$ cat src/rtl/dmux8way_buffered.sv
// dmux8way_buffered: registered 1-to-8 demultiplexer with one single-entry
// buffer per lane. A word accepted on the valid/ready input is steered by
// in_sel into one lane buffer. Each lane drains on its own valid/ready output.
// any_valid is the OR of the lane valids. occupancy is the number of full lanes.
//
// Optional feature: define DMUX8WAY_BCAST_EN to enable broadcast. With it,
// in_valid & in_bcast loads the word into all 8 lanes at once, and only when
// every lane can take it. Without it, in_bcast is ignored.

module dmux8way_buffered #(
   parameter int unsigned WIDTH = 1
) (
   input  logic               clk,
   input  logic               rst_n,
   input  logic [WIDTH-1:0]   in_data,
   input  logic [2:0]         in_sel,
   input  logic               in_bcast,
   input  logic               in_valid,
   output logic               in_ready,
   output logic [8*WIDTH-1:0] out_data,
   output logic [7:0]         out_valid,
   input  logic [7:0]         out_ready,
   output logic               any_valid,
   output logic [3:0]         occupancy
);

   // Lane state: a full flag and a data register per lane.
   logic [7:0]            full_q;
   logic [7:0]            full_d;
   logic [7:0][WIDTH-1:0] data_q;
   logic [7:0][WIDTH-1:0] data_d;
   logic [3:0]            occ_q;
   logic [3:0]            occ_d;

   logic [7:0] drain;
   logic [7:0] load;
   logic       lane_ok;
   logic       bcast_req;
   logic       xfer;

   // Count the set bits of a lane mask (result 0..8).
   function automatic logic [3:0] popcount8(input logic [7:0] v);
      logic [3:0] cnt;
      cnt = 4'd0;
      for (int i = 0; i < 8; i++) begin
         cnt = cnt + {3'b000, v[i]};
      end
      return cnt;
   endfunction

   // A lane drains when it holds data and its consumer is ready.
   assign drain = full_q & out_ready;

   // Selected lane can accept when empty or when it drains this same cycle.
   // This passes out_ready combinationally through to in_ready.
   assign lane_ok = ~full_q[in_sel] | out_ready[in_sel];

`ifdef DMUX8WAY_BCAST_EN
   logic all_ok;

   // Broadcast needs every lane free at once, so there is never a partial broadcast.
   assign all_ok    = &(~full_q | out_ready);
   assign bcast_req = in_valid & in_bcast;

   // Broadcast readiness overrides the per-lane view and ignores in_sel.
   always_comb begin
      in_ready = lane_ok;
      if (bcast_req) begin
         in_ready = all_ok;
      end
   end
`else
   logic unused_bcast;

   assign unused_bcast = in_bcast;
   assign bcast_req    = 1'b0;

   // Readiness depends only on the lane that in_sel addresses.
   always_comb begin
      in_ready = lane_ok;
   end
`endif

   assign xfer = in_valid & in_ready;

   // Decode which lanes take the incoming word this cycle.
   always_comb begin
      load = 8'h00;
      if (xfer) begin
         if (bcast_req) begin
            load = 8'hFF;
         end else begin
            load[in_sel] = 1'b1;
         end
      end
   end

   // Next lane state: a load wins over a drain, so drain+load stays full.
   always_comb begin
      full_d = load | (full_q & ~drain);
      data_d = data_q;
      for (int i = 0; i < 8; i++) begin
         if (load[i]) begin
            data_d[i] = in_data;
         end
      end
      occ_d = popcount8(full_d);
   end

   // Lane registers with asynchronous clear. Any held word is discarded on reset.
   always_ff @(posedge clk or negedge rst_n) begin
      if (!rst_n) begin
         full_q <= 8'h00;
         data_q <= '0;
         occ_q  <= 4'd0;
      end else begin
         full_q <= full_d;
         data_q <= data_d;
         occ_q  <= occ_d;
      end
   end

   assign out_valid = full_q;
   assign out_data  = data_q;
   assign occupancy = occ_q;
   assign any_valid = |full_q;

endmodule

$ cat config.mk
export PLATFORM = ihp-sg13g2
export DESIGN_NAME = dmux8way_buffered
export DESIGN_NICKNAME = d
export VERILOG_FILES = /design/src/rtl/dmux8way_buffered.sv
export SDC_FILE = /design/constraint.sdc
export NUM_CORES = 1
export LEC_CHECK = 0
export BUFFER_PORTS_ARGS = -buffer_cell sg13g2_buf_1
export CAP_MARGIN = 10
export CORE_UTILIZATION = 50
export DETAILED_ROUTE_END_ITERATION = 8
export MAX_ROUTING_LAYER = Metal4
export PLACE_DENSITY = 0.77
export SLEW_MARGIN = 20
export SYNTH_ARGS = -nofsm -noshare
export SYNTH_HDL_FRONTEND = slang
export SYNTH_SLANG_ARGS = --single-unit
$ cat constraint.sdc
create_clock -name clk -period 2.45 [get_ports clk]
set_input_delay 0.3675 -clock clk [delete_from_list [all_inputs] [get_ports clk]]
set_output_delay 0.3675 -clock clk [all_outputs]
set_load 0.005 [all_outputs]
$ cat ihp-sg13g2_excerpts/config.mk
# Some lines of ihp-sg13g2/config.mk
# The design's config.mk overrides what is set with ?=.
export DONT_USE_CELLS += \
sg13g2_lgcp_1 \
sg13g2_sighold \
sg13g2_slgcp_1 \
sg13g2_dfrbp_2
export IO_PLACER_V ?= Metal2
export IO_PLACER_H ?= Metal3
export CORE_MARGIN ?= 17.5
export PLACE_DENSITY ?= 0.65
export MIN_ROUTING_LAYER    ?= Metal2
export MAX_ROUTING_LAYER    ?= Metal5
$ cat ihp-sg13g2_excerpts/tech.lef
# Some lines of ihp-sg13g2/lef/sg13g2_tech.lef
LAYER Metal1
  TYPE ROUTING ;
  DIRECTION HORIZONTAL ;
  PITCH 0.42 ;
  WIDTH 0.16 ;
END Metal1
LAYER Metal2
  TYPE ROUTING ;
  DIRECTION VERTICAL ;
  PITCH 0.48 ;
  WIDTH 0.20 ;
END Metal2
LAYER Metal3
  TYPE ROUTING ;
  DIRECTION HORIZONTAL ;
  PITCH 0.42 ;
  WIDTH 0.20 ;
END Metal3
LAYER Metal4
  TYPE ROUTING ;
  DIRECTION VERTICAL ;
  PITCH 0.48 ;
  WIDTH 0.20 ;
END Metal4
LAYER Metal5
  TYPE ROUTING ;
  DIRECTION HORIZONTAL ;
  PITCH 0.42 ;
  WIDTH 0.20 ;
END Metal5
# Some lines of ihp-sg13g2/lef/sg13g2_stdcell.lef
SITE CoreSite
  CLASS CORE ;
  SIZE 0.48 BY 3.78 ;
END CoreSite
$ cat ihp-sg13g2_excerpts/setRC.tcl
# Some lines of ihp-sg13g2/setRC.tcl
# kohm/um and pF/um, for estimates until the routed wires are extracted.
set_layer_rc -layer Metal2 -resistance 2.53519E-03 -capacitance 1.69121E-04
set_layer_rc -layer Metal3 -resistance 1.54329E-03 -capacitance 1.82832E-04
set_layer_rc -layer Metal4 -resistance 6.31424E-04 -capacitance 1.66454E-04
set_layer_rc -layer Metal5 -resistance 6.84051E-04 -capacitance 8.57431E-05
set_wire_rc -signal -resistance 2.07259E-03 -capacitance 1.73072E-04
set_wire_rc -clock -resistance 2.48603E-03 -capacitance 1.44812E-04
$ cat ihp-sg13g2_excerpts/cells.lib
/* Excerpt of the cell library that the flow read, with its values unchanged. It holds, for a
   selection of cell families, the type with the most instances after synthesis (run 1). Some cells
   of the worst setup path after synthesis (run 1) are included. Some of that path's arcs have their
   delay table, with only the index points near the path's slews and loads. Where several tables fit
   an arc's edges, the slowest sets its delay; tables that set no delay on this path are left out.
   The other tables are samples, cut to their first index points. Everything else is left out. */
/* ihp-sg13g2/lib/sg13g2_stdcell_typ_1p20V_25C.lib */
library (sg13g2_stdcell_typ_1p20V_25C) {
  delay_model : table_lookup;
  capacitive_load_unit (1,pf);
  leakage_power_unit : "1pW";
  time_unit : "1ns";
  voltage_unit : "1V";
  input_threshold_pct_fall : 50;
  input_threshold_pct_rise : 50;
  nom_temperature : 25;
  nom_voltage : 1.2;
  output_threshold_pct_fall : 50;
  output_threshold_pct_rise : 50;
  slew_lower_threshold_pct_fall : 20;
  slew_lower_threshold_pct_rise : 20;
  slew_upper_threshold_pct_fall : 80;
  slew_upper_threshold_pct_rise : 80;
  operating_conditions (sg13g2_stdcell_typ_1p20V_25C) {
    process : 1;
    temperature : 25;
    voltage : 1.2;
  }
  power_lut_template (POWER_7x7ds1) {
    variable_1 : input_transition_time;
    variable_2 : total_output_net_capacitance;
  }
  lu_table_template (TIMING_DELAY_7x7ds1) {
    variable_1 : input_net_transition;
    variable_2 : total_output_net_capacitance;
  }
  power_lut_template (passive_POWER_7x1ds1) {
    variable_1 : input_transition_time;
  }
  cell (sg13g2_a22oi_1) {
    area : 10.8486;
    pin (Y) {
      direction : "output";
      function : "!((A1*A2)+(B1*B2))";
      max_capacitance : 0.3;
      timing () {
        related_pin : "A2";
        timing_sense : negative_unate;
        timing_type : combinational;
        when : "(A1 * B1)";
        cell_rise (TIMING_DELAY_7x7ds1) {
          index_1 ("0.0186, 0.0966");
          index_2 ("0.001, 0.0234");
          values ( \
            "0.0613914, 0.19217", \
            "0.0914372, 0.225951" \
          );
        }
      }
    }
    pin (A1) {
      direction : "input";
      capacitance : 0.00310361;
      rise_capacitance : 0.00308057;
      fall_capacitance : 0.00312665;
    }
    pin (A2) {
      direction : "input";
      capacitance : 0.00309569;
      rise_capacitance : 0.00314706;
      fall_capacitance : 0.00304433;
    }
    pin (B1) {
      direction : "input";
      capacitance : 0.00303787;
      rise_capacitance : 0.00317505;
      fall_capacitance : 0.0029007;
    }
    pin (B2) {
      direction : "input";
      capacitance : 0.00301539;
      rise_capacitance : 0.00307879;
      fall_capacitance : 0.002952;
    }
  }
  cell (sg13g2_buf_8) {
    area : 23.5872;
    pin (X) {
      direction : "output";
      function : "A";
      max_capacitance : 2.4;
      timing () {
        related_pin : "A";
        timing_sense : positive_unate;
        timing_type : combinational;
        cell_rise (TIMING_DELAY_7x7ds1) {
          index_1 ("0.0186, 0.0966");
          index_2 ("0.001, 0.1872, 0.312");
          values ( \
            "0.0558704, 0.128711, 0.172578", \
            "0.0936785, 0.167695, 0.211413" \
          );
        }
      }
    }
    pin (A) {
      direction : "input";
      capacitance : 0.00856578;
      rise_capacitance : 0.00870885;
      fall_capacitance : 0.00842272;
    }
  }
  cell (sg13g2_dfrbpq_1) {
    area : 48.9888;
    cell_leakage_power : 510.516;
    pin (Q) {
      direction : "output";
      function : "IQ";
      max_capacitance : 0.3;
    }
    pin (CLK) {
      direction : "input";
      capacitance : 0.00276968;
      rise_capacitance : 0.00296935;
      fall_capacitance : 0.00253673;
      internal_power () {
        rise_power (passive_POWER_7x1ds1) {
          index_1 ("0.0186, 0.0966");
          values ( \
            "0.0110468, 0.0106605" \
          );
        }
      }
    }
    pin (D) {
      direction : "input";
      capacitance : 0.00141962;
      rise_capacitance : 0.00140953;
      fall_capacitance : 0.00142972;
    }
    pin (RESET_B) {
      direction : "input";
      capacitance : 0.00508666;
      rise_capacitance : 0.00509659;
      fall_capacitance : 0.00507838;
    }
    ff (IQ,IQN) {
      clear : "RESET_B'";
      clocked_on : "CLK";
      next_state : "D";
    }
  }
  cell (sg13g2_mux2_1) {
    area : 18.144;
    cell_leakage_power : 246.339;
    pin (X) {
      direction : "output";
      function : "(!S*A0)+(S*A1)";
      max_capacitance : 0.3;
      internal_power () {
        related_pin : "S";
        rise_power (POWER_7x7ds1) {
          index_1 ("0.0186, 0.0966, 0.174");
          index_2 ("0.001, 0.0234");
          values ( \
            "0.00907677, 0.00945737", \
            "0.00898543, 0.00934673", \
            "0.00895423, 0.00924473" \
          );
        }
      }
    }
    pin (A0) {
      direction : "input";
      capacitance : 0.00278055;
      rise_capacitance : 0.00282301;
      fall_capacitance : 0.00273808;
    }
    pin (A1) {
      direction : "input";
      capacitance : 0.00288461;
      rise_capacitance : 0.0029269;
      fall_capacitance : 0.00284232;
    }
    pin (S) {
      direction : "input";
      capacitance : 0.00505031;
      rise_capacitance : 0.00509659;
      fall_capacitance : 0.00500403;
    }
  }
  cell (sg13g2_mux2_2) {
    area : 19.9584;
    pin (X) {
      direction : "output";
      function : "(!S*A0)+(S*A1)";
      max_capacitance : 0.6;
      timing () {
        related_pin : "S";
        timing_sense : negative_unate;
        timing_type : combinational;
        when : "(A0 * !A1)";
        cell_fall (TIMING_DELAY_7x7ds1) {
          index_1 ("0.0186, 0.0966, 0.174");
          index_2 ("0.001, 0.0468");
          values ( \
            "0.15996, 0.238554", \
            "0.193317, 0.272163", \
            "0.214624, 0.293276" \
          );
        }
      }
    }
    pin (A0) {
      direction : "input";
      capacitance : 0.00277208;
      rise_capacitance : 0.00281155;
      fall_capacitance : 0.0027326;
    }
    pin (A1) {
      direction : "input";
      capacitance : 0.00287527;
      rise_capacitance : 0.00291488;
      fall_capacitance : 0.00283566;
    }
    pin (S) {
      direction : "input";
      capacitance : 0.00504218;
      rise_capacitance : 0.0050886;
      fall_capacitance : 0.00499575;
    }
  }
  cell (sg13g2_nand2_1) {
    area : 7.2576;
    cell_leakage_power : 81.2456;
    pin (Y) {
      direction : "output";
      function : "!(A*B)";
      max_capacitance : 0.3;
    }
    pin (A) {
      direction : "input";
      capacitance : 0.00288593;
      rise_capacitance : 0.00292764;
      fall_capacitance : 0.00284422;
    }
    pin (B) {
      direction : "input";
      capacitance : 0.00297812;
      rise_capacitance : 0.00309603;
      fall_capacitance : 0.0028602;
    }
  }
  cell (sg13g2_nor2_1) {
    area : 7.2576;
    cell_leakage_power : 82.9235;
    pin (Y) {
      direction : "output";
      function : "!(A+B)";
      max_capacitance : 0.3;
    }
    pin (A) {
      direction : "input";
      capacitance : 0.00304068;
      rise_capacitance : 0.00301218;
      fall_capacitance : 0.00306918;
    }
    pin (B) {
      direction : "input";
      capacitance : 0.00291906;
      rise_capacitance : 0.00299277;
      fall_capacitance : 0.00284534;
    }
  }
  cell (sg13g2_xor2_1) {
    area : 14.5152;
    pin (X) {
      direction : "output";
      function : "(A^B)";
      max_capacitance : 0.3;
      timing () {
        related_pin : "B";
        timing_sense : positive_unate;
        timing_type : combinational;
        when : "!A";
        cell_fall (TIMING_DELAY_7x7ds1) {
          index_1 ("0.0186, 0.0966");
          index_2 ("0.001, 0.0234");
          values ( \
            "0.0809645, 0.141876", \
            "0.112178, 0.174534" \
          );
        }
      }
    }
    pin (A) {
      direction : "input";
      capacitance : 0.00574527;
      rise_capacitance : 0.00581365;
      fall_capacitance : 0.00567688;
    }
    pin (B) {
      direction : "input";
      capacitance : 0.00513561;
      rise_capacitance : 0.00521677;
      fall_capacitance : 0.00505445;
    }
  }
}
# Word level (Yosys, flattened, before mapping)
# Cells that the tools add are included.
[classes]
n_addsub = 7
n_mul = 0
div = 0
magnitude_cmp = 2
eq_ne = 0
n_shift = 0
n_mux = 7
bitwise = 7
reduce_logical = 2
[op_table]
columns = ["op", "n"]
rows = [
  ["$add 4x1->4", 4],
  ["$and 8x8->8", 2],
  ["$mux 8", 1],
  ["$not 8->8", 1],
  ["$or 8x8->8", 1],
  ["$reduce_or 8->1", 1],
  ["$bmux 1 s3", 2],
  ["$add 3x1->4", 1],
  ["$lt 3x4->1 const B", 1],
  ["$add 2x1->3", 1],
  ["$demux 1 s3", 1],
  ["$ge 3x1->1 const B", 1],
  ["$mux 1", 3],
  ["$add 1x1->2", 1],
  ["$and 1x1->1", 1],
  ["$logic_and 1x1->1", 1],
  ["$not 1->1", 1],
  ["$or 1x1->1", 1],
]
[totals]
regBits = 20
latchBits = 0
ramBits = 0
romBits = 0
in_bits = 16
out_inout_bits = 22
n_memories = 0

# Logic depth before layout (Yosys ltp)
# Gate-level depths: netlist (run 1).
[logic_depth]
depth_word = 14
ltp_mapped = 12

# Least setup slack after synthesis (run 1)
# Ideal clock, no wire load.
[synth_timing]
path_type = "input to register"
start = "in in_sel[2]"
end = "reg occ_q[1] (netlist: occupancy[1])"
setup_ns = 0.123
arrival_time_ns = 1.818
required_time_ns = 2.327
setup_slack_ns = 0.508
stages = 11
path_cell_list = "buf_8 > mux2_2 > a22oi_1 > nand3_1 > a221oi_1 > nor3_1 > nor2b_1 > xnor2_1 > nor3_1 > or4_1 > xor2_1"
[synth_via]
elab_chain_cells = 14
[synth_rtl]
columns = ["item", "line_no", "rtl"]
rows = [
  ["start: declaration", "16", "input logic [2:0] in_sel,"],
  ["branches (longest 5 deep; another with $lt 3x4->1)", "-", ""],
  ["$mux 8 *", "89", "if (xfer) begin"],
  ["$or 8x8->8 *", "100", "full_d = load | (full_q & ~drain);"],
  ["$add 1x1->2", "46", "cnt = cnt + {3'b000, v[i]};"],
  ["$add 2x1->3", "46", ""],
  ["$add 3x1->4", "46", ""],
  ["$add 4x1->4 (3 in series)", "46", ""],
  ["$add 4x1->4 *", "46", ""],
  ["via occ_d[1]", "33", "logic [3:0] occ_d;"],
  ["end signal: assignment", "115", "occ_q <= 4'd0;"],
  ["end signal: assignment", "119", "occ_q <= occ_d;"],
  ["end: declaration", "32", "logic [3:0] occ_q;"],
]
# Mark *: on every way through the listed nets, which the timed path passes. The select of a mux whose other input is x is not followed.
# A chain may end at the register's enable or synchronous reset.

# Final worst setup path (run 1)
# Same ends and word-level chain as after synthesis.

# Cells and area after synthesis (run 1), for the excerpt's cell types
[synth_cell_usage]
columns = ["lib_cell", "n", "area_um2"]
rows = [
  ["dfrbpq_1", 20, 979.8],
  ["nand2_1", 15, 108.9],
  ["mux2_1", 10, 181.4],
  ["nor2_1", 8, 58.1],
  ["buf_8", 3, 70.8],
  ["mux2_2", 3, 59.9],
  ["xor2_1", 2, 29.0],
  ["a22oi_1", 2, 21.7],
  ["types not in the excerpt (21)", 78, 807.4],
  ["all cells", 141, 2316.9],
]

# Worst setup path after synthesis (run 1), arc by arc
# Ideal clock, no wire load.
[synth_launch]
path_type = "input to register"
input_arrival_ns = 0.3675
[synth_path_arcs]
columns = ["lib_cell", "pins", "edge_in_out", "in_slew_ns", "output_load_pF", "cell_delay_ns", "t_out_ns"]
rows = [
  ["buf_8", "A to X", "rise to rise", 0.0000, 0.0361, 0.0605, 0.4280],
  ["mux2_2", "S to X", "rise to fall", 0.0305, 0.0030, 0.1686, 0.5966],
  ["a22oi_1", "A2 to Y", "fall to rise", 0.0372, 0.0094, 0.1178, 0.7144],
  ["nand3_1", "C to Y", "rise to fall", 0.1180, 0.0116, 0.1553, 0.8697],
  ["a221oi_1", "A1 to Y", "fall to rise", 0.1288, 0.0061, 0.1898, 1.0595],
  ["nor3_1", "B to Y", "rise to fall", 0.1466, 0.0085, 0.0928, 1.1523],
  ["nor2b_1", "A to Y", "fall to rise", 0.0620, 0.0056, 0.0771, 1.2294],
  ["xnor2_1", "A to Y", "rise to rise", 0.0726, 0.0234, 0.2085, 1.4379],
  ["nor3_1", "C to Y", "rise to fall", 0.2209, 0.0026, 0.0718, 1.5097],
  ["or4_1", "A to X", "fall to fall", 0.0551, 0.0050, 0.2143, 1.7240],
  ["xor2_1", "B to X", "fall to fall", 0.0487, 0.0014, 0.0942, 1.8182],
]
[synth_capture]
arrival_time_ns = 1.8182
required_time_ns = 2.3266
setup_slack_ns = 0.5084

==> results of run 1 <==
[synthesized netlist by cell type, types with 5 or more instances]
library cell,count
nor3_1,7
a21oi_1,7
nor2_1,8
nand2b_1,10
xnor2_1,5
inv_1,5
nand2_1,15
nor2b_1,6
and2_1,5
o21ai_1,6
mux2_1,10
dfrbpq_1,20
[layer usage]
metal   GRT usage (%)  vias to the layer above  part of all wire [%]  wire (microns)
Metal4              0                        0                   7.5             349
Metal3          8.557                       53                    37            1733
Metal1              -                      596                     -               -
Metal5              -                        -                     0               0
Metal2          18.97                      488                    55            2548
[worst paths after layout]
path	cells after the start	slack (ns)	startpoint	to
setup / recovery	12	0.24	in_sel[2]	occupancy[1]$_DFF_PN0_
hold / removal	1	0.32	out_data[6]$_DFFE_PN0P_	out_data[6]$_DFFE_PN0P_
setup reg to reg	10	0.45	out_valid[0]$_DFF_PN0_	occupancy[1]$_DFF_PN0_
hold reg to reg	1	0.32	out_data[6]$_DFFE_PN0P_	out_data[6]$_DFFE_PN0P_
max in group asynchronous	2	1.69	rst_n	occupancy[1]$_DFF_PN0_
min in group asynchronous	1	0.46	rst_n	out_valid[5]$_DFF_PN0_
[final cells by class]
cell class / count / area (sq um)
timing repair buffer: 44 / 321.1
fill: 239 / 1758
multi-input combinational: 111 / 1217
inverter: 5 / 27.22
clock buffer: 5 / 45.36
sequential: 20 / 979.8
[critical path: stages]
cell      delay [ns]
buf_1           0.11
buf_1           0.17
nor2b_1         0.11
a22oi_1         0.16
nand3_1         0.20
a221oi_1        0.23
nor3_1          0.13
nor2b_1         0.10
xnor2_1         0.27
a21oi_1         0.14
or4_1           0.19
xor2_1          0.10
[report_power, final]
part / total, mW / switching, mW / internal, mW
clock network: 0.108 / 0.0671 / 0.0407
registers: 0.520 / 0.0163 / 0.503
logic: 0.146 / 0.0736 / 0.0722
total: 0.773 / 0.157 / 0.616
[per-stage QoR]
step                      utilization [%]  area [sq um]  setup slack [ns]  hold WS, ns
final                               59.57          2591            0.2352       0.3225
after global routing                59.57          2591           0.03090       0.3426
after CTS                           59.57          2591            0.2492       0.3266
after detailed placement            58.53          2546           0.05052       0.3090
after global placement              58.53          2546            0.1698       0.3058
after floorplan                         -          2317            0.5084       0.3067
[registers in the layout, summed over array words and instances, names as in the netlist]
name / count
out_valid: 8
out_data: 8
occupancy: 4
[cells by family (layout without fill, tap and decap cells)]
group | count (synthesis) | after routing | synth area share (%)
AO/OA/AOI/OAI | 21 | 21 | 9.629
buffers and inverters | 10 | 54 | 5.169
AND/OR/NAND/NOR | 69 | 69 | 26.47
XOR/XNOR | 7 | 7 | 4.385
flip-flops | 20 | 20 | 42.29
multiplexers | 14 | 14 | 12.06
==> results.json, run 1 <==
{
  "first_pass_iters": 4,
  "core_sq_um": 4349,
  "totalNegativeSetupSlack_ns": 0,
  "synth.distinct_cells": 29,
  "p_leak_nw": 121.4,
  "n_tap_cell": 0,
  "worstSetupEndpointType": "register",
  "critPathMaxFanout": 7,
  "yosysWarningCount": 1,
  "drv_fanout": 0,
  "syn_nets": 157,
  "instances_no_fill": 185,
  "drc_errors": 0,
  "io_pins": 38,
  "setup_violations": 0,
  "synth_top_area_share_pct": 42.29,
  "critPathLaunchType": "primary input",
  "vias_per_cell": 6.146,
  "crit_required_ns": 2.52,
  "dieArea_sq_um": 10620,
  "ctsResizeCount": 0,
  "row_count": 17,
  "cap_violations": 0,
  "globalRouteOverflowTotal": 0,
  "period_share_pct": 90.40,
  "synthFlopType": "dfrbpq_1",
  "n_antenna_cell": 0,
  "grt_pass1_wl_microns": 7610,
  "first_iter_violations": 106,
  "yosysSeqAreaShare_pct": 42.29,
  "drive_above_1_share_pct": 5.405,
  "max_freq_mhz": 451.5,
  "critical_path_class": "in -> reg",
  "report.final.slew_viol_count": 0,
  "run_status": "complete, no violations",
  "root_buffer": "buf_2",
  "syn-instance-count": 141,
  "slew_headroom_pct": 86.89,
  "power_uw": 773.3,
  "dp.cells": 180,
  "detail-route-antenna-nets": 0,
  "cts_setup_buffers": 0,
  "clock_sinks": 20,
  "rsz0062_at_grt": "false",
  "grt_usage_pct": 9.111,
  "dp_hpwl_microns": 3971,
  "place_congestion": 0.5500,
  "fin_crit_ns": 2.215,
  "ys_ff_latch": 20,
  "finalHoldViolCount": 0,
  "cts_buffers": 5,
  "postSynthAreaPerCell_sq_um": 16.43,
  "worst_pin_slew_ns": 0.3286,
  "clk_pin_slew_ns": 0.06,
  "ys_top_cells_by_area": "dfrbpq_1 42%, mux2_1 7.8%, nand2_1 4.7%",
  "grt_pass1_vias": 1131,
  "clk_latency_ns": 0.19,
  "io_buffers": 36,
  "vias": 1137,
  "crit_arrival_ns": 2.28,
  "wl_microns": 4630,
  "wl_per_cell_microns": 25.03,
  "fin_skew_ns": 0.01188,
  "syn_area_sq_um": 2317,
  "layout_commonest_cell": "buf_1",
  "cts_buffer_depth": 2,
  "cts_tree": "built",
  "grt_max_degree": 9,
  "area_delta_synth_final_pct": 11.82,
  "antenna_found_initial": 0,
  "ir_drop_uv": 2373,
  "h-tree-depth": 2,
  "worstHoldPathType": "reg -> reg",
  "die_h_microns": 103.1,
  "cts_hold_buf": 0,
  "synth_area_leader_cell": "dfrbpq_1",
  "final_cell_mix": "43 x buf_1, 20 x dfrbpq_1, 15 x nand2_1, 10 x mux2_1, 10 x nand2b_1",
  "start_util_pct": 53.27,
  "powerDensity_nw_per_um2": 298.5,
  "fin_nets": 203,
  "fp.dieW_microns": 103.1
}
Power figures use the tool's default switching activity.
==> run 2, diff against run 1 <==
BUFFER_PORTS_ARGS = not set   (was -buffer_cell sg13g2_buf_1)
DONT_BUFFER_PORTS = 1   (was not set)
PLACE_DENSITY = 0.67   (was 0.77)
SKIP_CTS_REPAIR_TIMING = 1   (was not set)
==> run 2 against run 1 <==
Cell count is 24% lower. Hold slack worse by 0.054 ns. Global-route usage is 0.86 points lower. Count of clock-buffer cells in the layout stayed put. Combinational power is 35% lower. Routed wire length is 7.3% lower. Via count is 13% lower. Flip-flop and latch count stayed put. Sequential share of layout area is 5.4 points higher. Clock power is 4% lower. Sequential power is 2% higher.
==> results.json, run 2 (synthesized netlist as in run 1, its figures left out) <==
{
  "first_iter_violations": 108,
  "place_ws_ns": 0.2732,
  "n_antenna_cell": 0,
  "period_share_pct": 83.20,
  "drive_above_1_share_pct": 6.383,
  "vias_per_cell": 6.979,
  "routed-wl-metal4_microns": 213,
  "totalNegativeSetupSlack_ns": 0,
  "regToRegStartpoint": "out_valid[4]$_DFF_PN0_",
  "root_buffer": "buf_2",
  "ir_drop_uv": 2686,
  "fin_nets": 159,
  "antenna_found_initial": 0,
  "area_delta_synth_final_pct": -2.036,
  "h-tree-depth": 2,
  "cts_tree": "built",
  "rsz0062_at_grt": "false",
  "slew_headroom_pct": 84.90,
  "globalRouteOverflowTotal": 0,
  "grt_max_degree": 21,
  "cp_slowest_cell": "o21ai_1",
  "start_util_pct": 53.27,
  "report.final.slew_viol_count": 0,
  "worstHoldPathType": "in -> async",
  "wl_per_cell_microns": 30.45,
  "grt_pass1_wl_microns": 6631,
  "clk_pin_slew_ns": 0.06,
  "timing.rr.end": "occupancy[1]$_DFF_PN0_",
  "wl_microns": 4293,
  "cp_top_family": "compound AO/OA/AOI/OAI gates",
  "powerDensity_nw_per_um2": 320.3,
  "fin_crit_ns": 2.038,
  "p_leak_nw": 135.5,
  "r2r_slack_ns": 0.41,
  "wl_metal2_microns": 2250,
  "fin_skew_ns": 0.008656,
  "grt_pass1_vias": 943,
  "core_sq_um": 4349,
  "fin_ws_ns": 0.4116,
  "clk_latency_ns": 0.19,
  "setup_violations": 0,
  "fp.dieW_microns": 103.1,
  "wl_metal3_microns": 1828,
  "worstSetupEndpointType": "register",
  "n_tap_cell": 0,
  "run_status": "complete, no violations",
  "detail-route-antenna-nets": 0,
  "clock_sinks": 20,
  "io_pins": 38,
  "first_pass_iters": 4,
  "drc_errors": 0,
  "dp_hpwl_microns": 3449,
  "crit_arrival_ns": 2.11,
  "place_congestion": 0.5817,
  "crit_required_ns": 2.52,
  "final_cell_mix": "20 x dfrbpq_1, 15 x nand2_1, 10 x mux2_1, 10 x nand2b_1, 8 x nor2_1",
  "critPathMaxFanout": 7,
  "worst-r2r-cell-count": 10,
  "worst_pin_slew_ns": 0.3786,
  "worstPathBufferInverterCount": 0,
  "io_buffers": 0,
  "layout_commonest_cell": "dfrbpq_1",
  "finalHoldViolCount": 0,
  "critPathLaunchType": "register",
  "vias": 984,
  "cp_cell_sequence": "mux2_1 > a22oi_1 > a21oi_2 > o21ai_1 > xnor2_1 > xnor2_1 > xnor2_1 > a21oi_1 > or4_1 > xor2_1",
  "dieArea_sq_um": 10620,
  "row_count": 17,
  "cts_buffers": 5,
  "worst_path_most_repeated_cell": "xnor2_1",
  "cp_slowest_stage_delay_ns": 0.29,
  "die_h_microns": 103.1,
  "drv_fanout": 0,
  "grt_usage_pct": 8.248,
  "max_freq_mhz": 490.6,
  "critical_path_class": "reg -> reg",
  "cts_buffer_depth": 2,
  "cap_violations": 0
}
==> run 2: worst max-delay path by stage <==
stage | endpoint | slack, ns | from | depth (start not counted)
floorplan | occupancy[1]$_DFF_PN0_ | 0.51 | in_sel[2] | 11
global placement | occupancy[1]$_DFF_PN0_ | 0.33 | in_sel[2] | 10
detailed placement | occupancy[1]$_DFF_PN0_ | 0.27 | in_sel[2] | 10
CTS | occupancy[1]$_DFF_PN0_ | 0.43 | out_valid[0]$_DFF_PN0_ | 10
global route | occupancy[1]$_DFF_PN0_ | 0.22 | out_valid[7]$_DFF_PN0_ | 10
finish | occupancy[1]$_DFF_PN0_ | 0.41 | out_valid[4]$_DFF_PN0_ | 10
==> run 2: area by class of cell <==
type                    count  area [sq um]
multi-input cells         111          1217
clock buffers               5         45.36
inverters                   5         27.22
fillers                   265          2079
flip-flops and latches     20         979.8
==> run 2: worst register-to-register path, stage delays in order, from the launching register on <==
cell      delay, ns
dfrbpq_1       0.23
mux2_1         0.14
a22oi_1        0.16
a21oi_2        0.12
o21ai_1        0.30
xnor2_1        0.18
xnor2_1        0.12
xnor2_1        0.27
a21oi_1        0.13
or4_1          0.19
xor2_1         0.10
==> run 2: power by group <==
part / internal [mW] / switching (mW)
registers: 0.504 / 0.0233
clock network: 0.0405 / 0.0633
logic: 0.0512 / 0.0442
total: 0.596 / 0.131
==> run 2: per-layer routing <==
| metal | vias up | global-route usage [%] | share of wire, % |
|---|---|---|---|
| Metal2 | 447 | 15.85 | 52 |
| Metal4 | 0 | 0 | 5.0 |
| Metal1 | 509 | - | - |
| Metal3 | 28 | 8.727 | 43 |
| Metal5 | - | - | 0 |
==> run 2: per-stage QoR <==
| stage | area (sq um) | hold WS, ns | instances | total power, mW | util [%] |
|---|---|---|---|---|---|
| 2_1_floorplan | 2317 | 0.3067 | 141 | 0.6165 | - |
| 3_3_place_gp | 2224 | 0.3267 | 136 | 0.6294 | 51.15 |
| 3_5_place_dp | 2224 | 0.3283 | 136 | 0.6329 | 51.15 |
| 4_1_cts | 2270 | 0.2619 | 141 | 0.7365 | 52.19 |
| 5_1_grt | 2270 | 0.2373 | 141 | 0.7657 | 52.19 |
| 6_report | 2270 | 0.2685 | 141 | 0.7271 | 52.19 |
